--- src/rtl/dac_spi_multi.sv ---
// Round-robin SYNC/SCLK/DIN driver for CHANNELS serial DACs behind the byte bus.
// Define DAC_SPI_LDAC_EN to add a shared LDAC pulse once the frame queue drains.
module dac_spi_multi #(
    parameter int  CHANNELS  = 2,
    parameter int  WORD_BITS = 16,
    parameter int  CLK_DIV   = 4,
    parameter int  SYNC_GAP  = 4,
    localparam int BYTES     = (WORD_BITS + 7) / 8,
    localparam int ADDR_W    = $clog2(CHANNELS * BYTES + 1)
) (
    input  logic                i_clk,
    input  logic                i_rst,
    input  logic                i_wr_n,
    input  logic [ADDR_W-1:0]   i_addr,
    input  logic [7:0]          i_data,
    output logic [7:0]          o_data,
    output logic                o_busy,
    output logic [CHANNELS-1:0] o_dac_sync_n,
    output logic                o_dac_clk,
    output logic                o_dac_data,
    output logic                o_dac_ldac_n
);
    localparam int NBYTES = CHANNELS * BYTES;
    localparam int CW     = (CHANNELS > 1) ? $clog2(CHANNELS) : 1;
    localparam int SW     = (BYTES > 1) ? (BYTES - 1) * 8 : 8;
    localparam int WW     = BYTES * 8;
    localparam int HALF   = CLK_DIV / 2;
    localparam int TW     = 16;

    if (CLK_DIV < 2 || (CLK_DIV % 2) != 0) begin : g_bad_div
        $error("CLK_DIV must be even and >= 2");
    end

    typedef enum logic [2:0] {IDLE, LOAD, SHIFT, GAP, LDAC} state_t;

    logic [WW-1:0]       word_q   [CHANNELS];
    logic [SW-1:0]       shadow_q [CHANNELS];
    logic [CHANNELS-1:0] pending_q;
    logic [CHANNELS-1:0] set_mask;
    logic [CHANNELS-1:0] clr_mask;
    logic [WW-1:0]       commit_word;
    logic [WW-1:0]       ld_word;
    logic [7:0]          status;
    logic                addr_ok;
    logic                wr_ok;
    logic                commit;
    logic [CW-1:0]       a_ch;
    int                  a_b;

    state_t              state_q, state_d;
    logic [CW-1:0]       ch_q, ch_d;
    logic [CW-1:0]       rr_q, rr_d;
    logic [CW-1:0]       pick;
    logic [CW-1:0]       pick_idx;
    logic [WORD_BITS-2:0] sr_q, sr_d;
    logic [TW-1:0]       cnt_q, cnt_d;
    logic [5:0]          bit_q, bit_d;
    logic [CHANNELS-1:0] sync_n_q, sync_n_d;
    logic                clk_q, clk_d;
    logic                data_q, data_d;
    logic                busy_q, busy_d;
`ifdef DAC_SPI_LDAC_EN
    logic                ldac_n_q, ldac_n_d;
`endif

    always_comb begin
        addr_ok = int'(i_addr) < NBYTES;
        a_ch    = '0;
        a_b     = 0;
        if (addr_ok) begin
            a_ch = CW'(int'(i_addr) / BYTES);
            a_b  = int'(i_addr) % BYTES;
        end
        wr_ok    = !i_wr_n && addr_ok;
        commit   = wr_ok && (a_b == BYTES - 1);
        set_mask = '0;
        if (commit) set_mask[a_ch] = 1'b1;
        status    = 8'(pending_q);
        status[7] = busy_q;
        o_data    = 8'h00;
        if (addr_ok) o_data = word_q[a_ch][a_b*8 +: 8];
        else if (int'(i_addr) == NBYTES) o_data = status;
    end

    if (BYTES > 1) begin : g_shadow
        always_comb commit_word = {i_data, shadow_q[a_ch]};
    end else begin : g_no_shadow
        always_comb commit_word = i_data;
    end

    // Descending scan so the smallest offset from rr is the last to win.
    always_comb begin
        pick     = rr_q;
        pick_idx = '0;
        for (int i = CHANNELS - 1; i >= 0; i--) begin
            pick_idx = CW'((int'(rr_q) + i) % CHANNELS);
            if (pending_q[pick_idx]) pick = pick_idx;
        end
    end

    always_ff @(posedge i_clk) begin
        if (i_rst) begin
            pending_q <= '0;
            for (int c = 0; c < CHANNELS; c++) begin
                word_q[c]   <= '0;
                shadow_q[c] <= '0;
            end
        end else begin
            pending_q <= (pending_q & ~clr_mask) | set_mask;
            if (commit) word_q[a_ch] <= commit_word;
            else if (wr_ok) shadow_q[a_ch][a_b*8 +: 8] <= i_data;
        end
    end

    always_comb begin
        state_d  = state_q;
        ch_d     = ch_q;
        rr_d     = rr_q;
        sr_d     = sr_q;
        cnt_d    = cnt_q;
        bit_d    = bit_q;
        sync_n_d = sync_n_q;
        clk_d    = clk_q;
        data_d   = data_q;
        busy_d   = busy_q;
        clr_mask = '0;
        ld_word  = word_q[ch_q];
`ifdef DAC_SPI_LDAC_EN
        ldac_n_d = 1'b1;
`endif
        unique case (state_q)
            IDLE: begin
                busy_d = |pending_q;
                if (|pending_q) begin
                    state_d = LOAD;
                    ch_d    = pick;
                end
            end
            LOAD: begin
                state_d        = SHIFT;
                sr_d           = ld_word[WORD_BITS-2:0];
                clr_mask[ch_q] = 1'b1;
                rr_d     = (ch_q == CW'(CHANNELS - 1)) ? '0 : ch_q + 1'b1;
                cnt_d    = '0;
                bit_d    = '0;
                sync_n_d = ~(CHANNELS'(1) << ch_q);
                clk_d    = 1'b1;
                data_d   = ld_word[WORD_BITS-1];
            end
            SHIFT: begin
                if (cnt_q == TW'(CLK_DIV - 1)) begin
                    cnt_d = '0;
                    clk_d = 1'b1;
                    if (bit_q == 6'(WORD_BITS - 1)) begin
                        state_d  = GAP;
                        sync_n_d = '1;
                    end else begin
                        bit_d  = bit_q + 1'b1;
                        sr_d   = sr_q << 1;
                        data_d = sr_q[WORD_BITS-2];
                    end
                end else begin
                    cnt_d = cnt_q + 1'b1;
                    clk_d = (cnt_q + 1'b1) < TW'(HALF);
                end
            end
            GAP: begin
                if (cnt_q == TW'(SYNC_GAP - 1)) begin
                    cnt_d = '0;
`ifdef DAC_SPI_LDAC_EN
                    if (|pending_q) begin
                        state_d = LOAD;
                        ch_d    = pick;
                    end else begin
                        state_d  = LDAC;
                        ldac_n_d = 1'b0;
                    end
`else
                    state_d = IDLE;
                    busy_d  = |pending_q;
`endif
                end else begin
                    cnt_d = cnt_q + 1'b1;
                end
            end
`ifdef DAC_SPI_LDAC_EN
            LDAC: begin
                if (cnt_q == TW'(CLK_DIV - 1)) begin
                    state_d = IDLE;
                    cnt_d   = '0;
                    busy_d  = |pending_q;
                end else begin
                    cnt_d    = cnt_q + 1'b1;
                    ldac_n_d = 1'b0;
                end
            end
`endif
            default: state_d = IDLE;
        endcase
    end

    always_ff @(posedge i_clk) begin
        if (i_rst) begin
            state_q  <= IDLE;
            ch_q     <= '0;
            rr_q     <= '0;
            sr_q     <= '0;
            cnt_q    <= '0;
            bit_q    <= '0;
            sync_n_q <= '1;
            clk_q    <= 1'b1;
            data_q   <= 1'b0;
            busy_q   <= 1'b0;
`ifdef DAC_SPI_LDAC_EN
            ldac_n_q <= 1'b1;
`endif
        end else begin
            state_q  <= state_d;
            ch_q     <= ch_d;
            rr_q     <= rr_d;
            sr_q     <= sr_d;
            cnt_q    <= cnt_d;
            bit_q    <= bit_d;
            sync_n_q <= sync_n_d;
            clk_q    <= clk_d;
            data_q   <= data_d;
            busy_q   <= busy_d;
`ifdef DAC_SPI_LDAC_EN
            ldac_n_q <= ldac_n_d;
`endif
        end
    end

    assign o_busy       = busy_q;
    assign o_dac_sync_n = sync_n_q;
    assign o_dac_clk    = clk_q;
    assign o_dac_data   = data_q;
`ifdef DAC_SPI_LDAC_EN
    assign o_dac_ldac_n = ldac_n_q;
`else
    assign o_dac_ldac_n = 1'b1;
`endif

endmodule

--- config.mk ---
export PLATFORM = asap7
export DESIGN_NAME = dac_spi_multi
export DESIGN_NICKNAME = d
export VERILOG_FILES = /design/src/rtl/dac_spi_multi.sv
export SDC_FILE = /design/constraint.sdc
export NUM_CORES = 1
export LEC_CHECK = 0
export BUFFER_PORTS_ARGS = -buffer_cell BUFx2_ASAP7_75t_R
export CORE_ASPECT_RATIO = 1.25
export CORE_MARGIN = 0.75
export CORE_UTILIZATION = 57
export CORNER = TC
export CTS_BUF_LIST = BUFx2_ASAP7_75t_R BUFx4_ASAP7_75t_R BUFx8_ASAP7_75t_R
export CTS_CLUSTER_DIAMETER = 5
export CTS_CLUSTER_SIZE = 14
export DETAILED_ROUTE_END_ITERATION = 10
export GPL_ROUTABILITY_DRIVEN = 0
export PLACE_DENSITY = 0.88
export SETUP_SLACK_MARGIN = 2.0
export SYNTH_ARGS = -nofsm -noshare
export SYNTH_HDL_FRONTEND = slang
export SYNTH_SLANG_ARGS = --single-unit
--- constraint.sdc ---
# times in ps, capacitances in fF
create_clock -name i_clk -period 290 [get_ports i_clk]
set_clock_uncertainty 5 [all_clocks]
set_input_delay 14.5 -clock i_clk [delete_from_list [all_inputs] [get_ports i_clk]]
set_output_delay 14.5 -clock i_clk [all_outputs]
set_load 10 [all_outputs]
==> flow_summary.yaml, run 1 <==
clock_network:
  cts_root_buf: "BUFx4_ASAP7_75t_R"
  cts_tree: "built"
  cts_inserted_buffers: 9
  cts_clock_pin_slew_for_the_worst_setup_and_hold_paths_ps: 33
  htreeDepth: 3
  tritoncts_num_sinks: 97
  ctsLongestPathBuffers: 2
  insertion_delay_ps: 68
floorplan:
  die_width_um: 11.5
  core_area_um2: 124
  row_count: 46
  die_y_um: 14
  num_io_pins: 28
  die_area_um2: 161
  initial_utilization: 0.574
routing:
  via_count: 5385
  ant_nets: 0
  detail_route.first_pass.iterations: 4
  routed_wire_length_per_instance_um: 1.93
  totalWireLength_um: 1430
  detail_route.iter0.violations: 119
  drc_errors: 0
  routed_vias_inst: 7.27
cells_and_area:
  design.final.nets: 658
  final_util: 0.659
  post_route_cells_drive_above_1_share: 0.370
  antenna_cells: 0
  areaGrowthSynthToFinish_pct: 14.7
  layout.cells.most_common_list: "DFFHQNx1_ASAP7_75t_R (97), INVx1_ASAP7_75t_R (67), BUFx2_ASAP7_75t_R (58)"
  layout.cells.most_common: "DFFHQNx1_ASAP7_75t_R"
global_route:
  gr-usage-all-layers: 0.110
  grt_pass1_vias: 5106
  grt_first_pass_wirelength_um: 2330
  gr-total-overflow: 0
  grt_max_degree: 25
power:
  vdd_ir_drop_max_mv: 6.02
  static_leakage_nw: 80.4
  p_per_area_nw_per_um2: 10900
placement:
  detailed_place_hpwl_um: 1030
  port_buffers: 26
  dp_slack_ps: 3.34
sta:
  drv_slew: 0
  layout_worst_path_cycle_share: 0.976
  grt_setup_unrepaired: "true"
  final-hold-violation-count: 0
  period_needed_ps: 283
  max_slew_margin: 0.575
  fin_hold_ws_ps: 2.36
  postLayoutSetupSlackWorst_ps: 7.02
  final-setup-viol-count: 0
  final.setup.tns_ps: 0
  max_slew.worst_pin.slew_ps: 136
  max_freq_mhz: 3530
logic_synthesis:
  synthesis.area_per_instance_um2: 0.127
  yosysUniqueCellTypes: 31
  async_flop_share: 0
  synthesis.instances: 562
  yosys_warnings: 1
  synth_sequential_area_ratio: 0.397
  synth_ff_type: "DFFHQNx1_ASAP7_75t_R"
  postSynthNetCount: 576
  ys_seq_elements: 97
  mappedNetlistArea_um2: 71.3
critical_path:
  timing.critical_path.to: "bit_q[5]"
  critPathCaptureType: "flip-flop"
  highest_net_fanout_along_the_worst_path: 7
  worstSetupStartpointType: "flip-flop"
  cp.arrival_ps: 333
  timing.critical_path.from: "cnt_q[0]"
  internal_reg_to_reg_setup_slack_ps: 7
  crit-reg2reg-capture: "bit_q[5]"
  setup.worst_path.class: "flip-flop to flip-flop"
  critical_path.reg2reg.startpoint: "cnt_q[0]"
  worst_path_required_ps: 340
  ff2ff_path_depth: 7
run:
  max_cap_violations: 0
run_status:
  run_status: "finished, final reports clean"
hold_path:
  hold_path.startpoint: "i_data[7]"
  hold_path_class: "primary input to flip-flop"
==> what timing repair did <==
| action | in CTS | in global routing |
|---|---|---|
| setup buffers | 0 | 5 |
| endpoints found under the setup margin | 0 | 7 |
| resized for setup | 0 | 4 |
| hold buffers | 32 | 1 |
| endpoints found under the hold margin | 39 | 2 |
==> worst max-delay path: stages (launching register included) <==
cell and delay (ps):
DFFHQNx1_ASAP7_75t_R 62, BUFx3_ASAP7_75t_R 27, NOR2x1_ASAP7_75t_R 20, AND5x2_ASAP7_75t_R 47, AO32x1_ASAP7_75t_R 34, BUFx6f_ASAP7_75t_R 25, AND3x1_ASAP7_75t_R 25, OA21x2_ASAP7_75t_R 22
==> synthesized netlist by cell type, types with 3 or more instances <==
| library cell | instances | area share |
|---|---|---|
| OR2x2_ASAP7_75t_R | 10 | 0.012 |
| AND4x1_ASAP7_75t_R | 6 | 0.0086 |
| DFFHQNx1_ASAP7_75t_R | 97 | 0.40 |
| OA22x2_ASAP7_75t_R | 7 | 0.014 |
| XNOR2x2_ASAP7_75t_R | 4 | 0.0090 |
| AND3x1_ASAP7_75t_R | 22 | 0.027 |
| AO21x1_ASAP7_75t_R | 51 | 0.063 |
| INVx1_ASAP7_75t_R | 67 | 0.041 |
| OR5x1_ASAP7_75t_R | 3 | 0.0049 |
| OR3x1_ASAP7_75t_R | 20 | 0.025 |
| OA211x2_ASAP7_75t_R | 21 | 0.034 |
| AO32x1_ASAP7_75t_R | 12 | 0.020 |
| BUFx2_ASAP7_75t_R | 24 | 0.025 |
| AND2x2_ASAP7_75t_R | 42 | 0.052 |
| AO22x1_ASAP7_75t_R | 16 | 0.029 |
| OA21x2_ASAP7_75t_R | 37 | 0.053 |
| OR4x1_ASAP7_75t_R | 11 | 0.016 |
| AOI21x1_ASAP7_75t_R | 18 | 0.029 |
| NAND2x1_ASAP7_75t_R | 24 | 0.029 |
| OAI21x1_ASAP7_75t_R | 8 | 0.013 |
| OAI22x1_ASAP7_75t_R | 14 | 0.029 |
| NOR2x1_ASAP7_75t_R | 37 | 0.045 |
==> metal layers <==
layer	vias to the layer above	global-route usage	routed length (um)
M5	0	0.0208	19
M7	-	0	0
M3	361	0.254	787
M1	2120	-	-
M4	28	0.0231	158
M6	0	0	0
M2	2876	0.230	463
==> cell type report <==
type	count	area [um2]
clock buffers	10	1.09
clock inverters	6	0.831
inverters	67	2.93
fillers	564	42.3
tie cells	1	0.0437
repair buffers	100	8.34
multi-input cells	368	37.5
flip-flops and latches	97	28.3
well taps	92	2.68
==> flip-flops by register name (all words and copies together) (netlist names), named ones only <==
signal / cells
word_q: 32
pending_q: 2
ch_q: 1
cnt_q: 16
o_dac_clk: 1
o_dac_sync_n: 2
o_busy: 1
bit_q: 6
sr_q: 15
o_dac_data: 1
rr_q: 1
state_q: 2
shadow_q: 16
==> power breakdown <==
part / switching [W] / internal (W) / total, W
sequential: 0.0000124 / 0.000417 / 0.000429
combinational: 0.000137 / 0.0000976 / 0.000234
clock: 0.000145 / 0.0000808 / 0.000226
total: 0.000294 / 0.000595 / 0.000889
==> worst min-delay path by stage <==
stage,endpoint,slack [ps],depth (start not counted)
after floorplan,shadow_q[1][0],17,1
after global placement,word_q[1][11],39,2
after detailed placement,word_q[1][10],40,2
after CTS,word_q[1][12],0.04,4
after global routing,word_q[1][15],0.2,4
final,shadow_q[1][7],2,4
==> logic make-up (layout without fill, tap and decap cells) <==
kind of cell    Yosys count  after routing  share of synthesized area
compound gates          187            187                      0.292
xor+xnor                  4              4                    0.00900
buf+inv                  96            183                     0.0759
flops                    97             97                      0.397
other cells               1              1                   0.000614
simple gates            177            177                      0.226
==> through the flow <==
step,power (W),area (um2),cells
floorplan,0.000632,71.3,562
global placement,0.000662,76.8,686
detailed placement,0.000667,76.8,686
CTS,0.000882,81.0,734
global route,0.000910,81.7,741
finish,0.000889,81.7,741
Power figures use the tool's default switching activity.
==> inputs of run 2 (changes only) <==
HOLD_SLACK_MARGIN = 15.0   (was unset)
==> run 2 against run 1 <==
Net effect:
- hold slack improved by 17 ps
- sequential power barely moved
- final area rose by 1.4%
- cell count rose by 2.0%
- largest cell class unchanged
- highest routed layer unchanged
==> flow_summary.yaml, run 2 (synthesis results as in run 1) <==
placement:
  port_buffers: 26
  dp_slack_ps: 3.34
  detailed_place_hpwl_um: 1030
  postPlaceCellArea_um2: 76.8
sta:
  final-setup-viol-count: 0
  max_slew_margin: 0.605
  postLayoutSetupSlackWorst_ps: 7.46
  drv_slew: 0
  max_slew.worst_pin.slew_ps: 126
  grt_setup_unrepaired: "true"
  layout_worst_path_cycle_share: 0.974
  max_freq_mhz: 3540
  period_needed_ps: 283
  final-hold-violation-count: 0
clock_network:
  ctsLongestPathBuffers: 2
  cts_inserted_buffers: 9
  htreeDepth: 3
  cts_tree: "built"
  tritoncts_num_sinks: 97
  cts_root_buf: "BUFx4_ASAP7_75t_R"
  insertion_delay_ps: 68
  cts_clock_pin_slew_for_the_worst_setup_and_hold_paths_ps: 32
cells_and_area:
  largest_reg_flops: 32
  areaGrowthSynthToFinish_pct: 16.3
  layout.cells.most_common_list: "DFFHQNx1_ASAP7_75t_R (97), BUFx2_ASAP7_75t_R (71), INVx1_ASAP7_75t_R (67)"
  stdcell_area_um2: 82.9
  top_regs: "word_q: 32 flops, cnt_q: 16 flops, shadow_q: 16 flops"
  layout.cells.most_common: "DFFHQNx1_ASAP7_75t_R"
  register_with_the_most_flip_flops: "word_q"
  antenna_cells: 0
  design.final.nets: 673
  final_util: 0.668
  post_route_cells_drive_above_1_share: 0.384
routing:
  via_count: 5518
  routed_vias_inst: 7.30
  drc_errors: 0
  routed_wire_length_per_instance_um: 1.92
  ant_nets: 0
  totalWireLength_um: 1460
  detail_route.iter0.violations: 82
  detail_route.first_pass.iterations: 4
critical_path:
  critical_path_cell_with_the_highest_stage_delay: "DFFHQNx1_ASAP7_75t_R"
  worst_path_required_ps: 340
  critPathCaptureType: "flip-flop"
  cp_cell_sequence: "BUFx3, NOR2x1, AND5x2, AO32x1, BUFx6f, AND3x1, OA21x2"
  worstSetupStartpointType: "flip-flop"
  cp.arrival_ps: 332
  critical-path-max-stage-delay_ps: 62
  setup.worst_path.class: "flip-flop to flip-flop"
  highest_net_fanout_along_the_worst_path: 7
global_route:
  grt_pass1_vias: 5137
  grt_max_degree: 25
  gr-total-overflow: 0
  gr-usage-all-layers: 0.112
  grt_first_pass_wirelength_um: 2360
floorplan:
  initial_utilization: 0.574
  core_area_um2: 124
  die_area_um2: 161
  die_y_um: 14
  die_width_um: 11.5
  row_count: 46
  num_io_pins: 28
power:
  vdd_ir_drop_max_mv: 5.02
  p_per_area_nw_per_um2: 10800
  static_leakage_nw: 82.0
run_status:
  run_status: "finished, final reports clean"
run:
  max_cap_violations: 0
hold_path:
  hold_path_class: "primary input to flip-flop"
## run 2: changes by cell type in the layout (fill, tap and decap cells not counted)
cell / previous run / this run
BUFx3_ASAP7_75t_R: 34 / 36
BUFx2_ASAP7_75t_R: 58 / 71
## run 2: stage by stage
step / hold WS, ps / setup TNS, ps / cells / total power [W]
global route: 16.4 / 0 / 756 / 0.000914
finish: 19.5 / 0 / 756 / 0.000892
global placement: 38.7 / 0 / 686 / 0.000662
floorplan: 16.6 / -30.1 / 562 / 0.000632
CTS: 15.0 / 0 / 747 / 0.000884
detailed placement: 39.6 / 0 / 686 / 0.000667
## run 2: final cells by class
type                    count  area, um2
fillers                   549       41.2
multi-input cells         368       37.5
flip-flops and latches     97       28.3
repair buffers            115       9.46
inverters                  67       2.93
well taps                  92       2.68
clock buffers              10       1.09
clock inverters             6      0.831
tie cells                   1     0.0437
## run 2: final timing paths
path / startpoint / end / slack, ps / cells after the start
worst max-delay path: cnt_q[0] / bit_q[5] / 7 / 7
worst min-delay path: i_data[4] / word_q[0][12] / 20 / 5
worst max register to register: cnt_q[0] / bit_q[5] / 7 / 7
worst min register to register: rr_q / rr_q / 48 / 1
## run 2: critical path: cells and delay by family, from the launching register on
family          cells  cell delay [ps]
compound gates      2               56
simple gates        3               92
buf+inv             2               52
flops               1               62
## run 2: power breakdown
group	switching [W]	internal (W)	leakage, nW	total, W
Clock	0.000146	0.0000808	2.08	0.000227
Sequential	0.0000124	0.000417	21.3	0.000429
Combinational	0.000137	0.0000993	58.7	0.000237
Total	0.000295	0.000597	82.0	0.000892
## run 2: repair_timing
| item | CTS | global route |
|---|---|---|
| resized for setup | 0 | 4 |
| endpoints found under the hold margin | 51 | 1 |
| setup buffers | 0 | 7 |
| hold buffers | 45 | 1 |
| setup endpoints to repair | 0 | 8 |
## run 2: per-layer routing
layer | vias to the layer above | track usage | routed length (um)
M1 | 2150 | - | -
M2 | 2967 | 0.232 | 476
M3 | 368 | 0.258 | 804
M4 | 33 | 0.0236 | 152
M5 | 0 | 0.0208 | 22
M6 | 0 | 0 | 0
M7 | - | 0 | 0
==> inputs of run 3 (changes only) <==
BUFFER_PORTS_ARGS = -buffer_cell BUFx4_ASAP7_75t_R   (was -buffer_cell BUFx2_ASAP7_75t_R)
==> run 3 against run 2 <==
Net effect:
- total power grew 2.3%
- register-to-register slack worse by 2 ps
- sequential share of layout area fell by 0.46 points
- count of clock-buffer cells in the layout stayed put
- global-route usage increased by 0.39 points
- flip-flop and latch count did not move
- hold slack improved by 1.1 ps
- critical path type unchanged
- largest power group unchanged
==> flow_summary.yaml, run 3 (synthesis results as in run 1) <==
sta:
  drv_slew: 0
  layout_worst_path_cycle_share: 0.980
  grt_setup_unrepaired: "true"
  max_slew_margin: 0.607
  max_freq_mhz: 3520
  final-setup-viol-count: 0
  period_needed_ps: 284
  final-hold-violation-count: 0
  max_slew.worst_pin.slew_ps: 126
critical_path:
  ff2ff_path_depth: 7
  cp.arrival_ps: 336
  crit_top_cell: "BUFx6f_ASAP7_75t_R"
  cp_num_buf_inv: 2
  critical-path-max-stage-delay_ps: 66
  highest_net_fanout_along_the_worst_path: 16
  critical_path.reg2reg.startpoint: "cnt_q[1]"
  worst_path_required_ps: 341
  setup.worst_path.class: "flip-flop to flip-flop"
  worstSetupStartpointType: "flip-flop"
  critical_path_cell_with_the_highest_stage_delay: "DFFHQNx1_ASAP7_75t_R"
  cp_cell_sequence: "BUFx6f, NOR2x1, AND5x2, AO32x1, BUFx6f, AND3x1, OA21x2"
  critPathCaptureType: "flip-flop"
  crit-reg2reg-capture: "bit_q[5]"
  timing.critical_path.max_delay_family: "simple AND/OR/NAND/NOR gates"
  internal_reg_to_reg_setup_slack_ps: 6
power:
  p_per_area_nw_per_um2: 10900
  power.switching_fraction: 0.337
  static_leakage_nw: 83.8
  vdd_ir_drop_max_mv: 6.64
  net_switching_power_w: 0.000307
  cellInternalPower_w: 0.000606
  p_clk_frac: 0.263
  share_seq_of_total_power: 0.467
  combPwrFrac: 0.269
cells_and_area:
  antenna_cells: 0
  stdcell_area_um2: 84.0
  design.final.nets: 673
  fillers: 538
  layout.cells.most_common_list: "DFFHQNx1_ASAP7_75t_R (97), INVx1_ASAP7_75t_R (67), AO21x1_ASAP7_75t_R (51)"
  finalNonFillerCells: 756
  post_route_cells_drive_above_1_share: 0.383
  largest_reg_flops: 32
  layout.cells.most_common: "DFFHQNx1_ASAP7_75t_R"
  top_regs: "word_q: 32 flops, cnt_q: 16 flops, shadow_q: 16 flops"
  areaGrowthSynthToFinish_pct: 17.9
  register_with_the_most_flip_flops: "word_q"
run_status:
  run_status: "finished, final reports clean"
global_route:
  gr-total-overflow: 0
  grt_pass1_vias: 5155
  grt_first_pass_wirelength_um: 2400
  gr-usage-all-layers: 0.115
  grt_max_degree: 28
placement:
  place_inst: 688
  port_buffers: 26
  postPlaceCellArea_um2: 77.5
  detailed_place_hpwl_um: 1000
clock_network:
  cts_clock_pin_slew_for_the_worst_setup_and_hold_paths_ps: 33
  cts_root_buf: "BUFx4_ASAP7_75t_R"
  tritoncts_num_sinks: 97
  insertion_delay_ps: 69
  cts_inserted_buffers: 9
  ctsLongestPathBuffers: 2
  htreeDepth: 3
  cts_tree: "built"
floorplan:
  die_width_um: 11.5
  core_area_um2: 124
  num_io_pins: 28
  row_count: 46
  die_area_um2: 161
  die_y_um: 14
  initial_utilization: 0.574
routing:
  detail_route.iter0.violations: 165
  route.layer.m2.wl_um: 498
  drc_errors: 0
  via_count: 5517
  detail_route.first_pass.iterations: 4
  routed_wire_length_per_instance_um: 2.01
  routed_vias_inst: 7.30
  wl_m3_um: 836
  wl_m4_um: 151
  totalWireLength_um: 1520
  ant_nets: 0
hold_path:
  hold_path_class: "primary input to flip-flop"
  hold_path.startpoint: "i_data[5]"
  whs_endpoint: "word_q[0][13]"
  hold-path-cell-count: 5
run:
  max_cap_violations: 0
-- run 3: worst min-delay path: stages --
cell and delay [ps]:
BUFx2_ASAP7_75t_R 15, BUFx2_ASAP7_75t_R 17, BUFx4_ASAP7_75t_R 24, BUFx2_ASAP7_75t_R 22, AO21x1_ASAP7_75t_R 21
-- run 3: worst max path at each step --
stage                         from  endpoint  cells past startpoint
final                     cnt_q[1]  bit_q[5]                      7
after global routing      cnt_q[1]  bit_q[5]                      7
after CTS                 cnt_q[1]  bit_q[5]                      7
after detailed placement  cnt_q[1]  bit_q[3]                      7
after global placement    cnt_q[1]  bit_q[3]                      7
after floorplan           bit_q[0]   sr_q[7]                      7
-- run 3: routing by layer --
metal	share of wire	up-vias	GRT usage
M1	-	2150	-
M2	0.33	3007	0.241
M3	0.55	329	0.262
M4	0.10	31	0.0211
M5	0.020	0	0.0310
M6	0	0	0
M7	0	-	0
-- run 3: cell type report --
cell class,count,area [um2],share of cell area
Timing Repair Buffer,115,10.1,0.120
Tap cell,92,2.68,0.0319
Tie cell,1,0.0437,0.000521
Sequential cell,97,28.3,0.337
Clock inverter,6,1.34,0.0160
Multi-Input combinational cell,368,37.5,0.447
Clock buffer,10,1.09,0.0130
Inverter,67,2.93,0.0349
-- run 3: through the flow --
step | hold WS (ps) | utilization | power [W] | worst slack, ps | setup TNS (ps)
4_1_cts | 19.1 | 0.670 | 0.000900 | 2.89 | 0
2_1_floorplan | 16.6 | - | 0.000632 | -6.89 | -30.1
5_1_grt | 18.1 | 0.677 | 0.000932 | -0.711 | -0.711
6_report | 20.6 | 0.677 | 0.000913 | 5.76 | 0
3_3_place_gp | 42.6 | 0.625 | 0.000666 | 8.40 | 0
3_5_place_dp | 43.2 | 0.625 | 0.000669 | 4.33 | 0
-- run 3: timing repair --
item                                    4_1_cts  5_1_grt
cloned                                        0        0
endpoints found under the hold margin        36        0
hold buffers                                 43        0
endpoints found under the setup margin        1       14
setup buffers                                 1        8
resized for setup                             0        2
pin swaps                                     0        1
-- run 3: power groups by stage --
| stage | registers (W) | clock network [W] | logic, W |
|---|---|---|---|
| floorplan | 0.000445 | 0 | 0.000187 |
| CTS | 0.000427 | 0.000239 | 0.000234 |
| finish | 0.000427 | 0.000241 | 0.000246 |
| global placement | 0.000444 | 0 | 0.000222 |
| global route | 0.000427 | 0.000251 | 0.000254 |
| detailed placement | 0.000445 | 0 | 0.000225 |
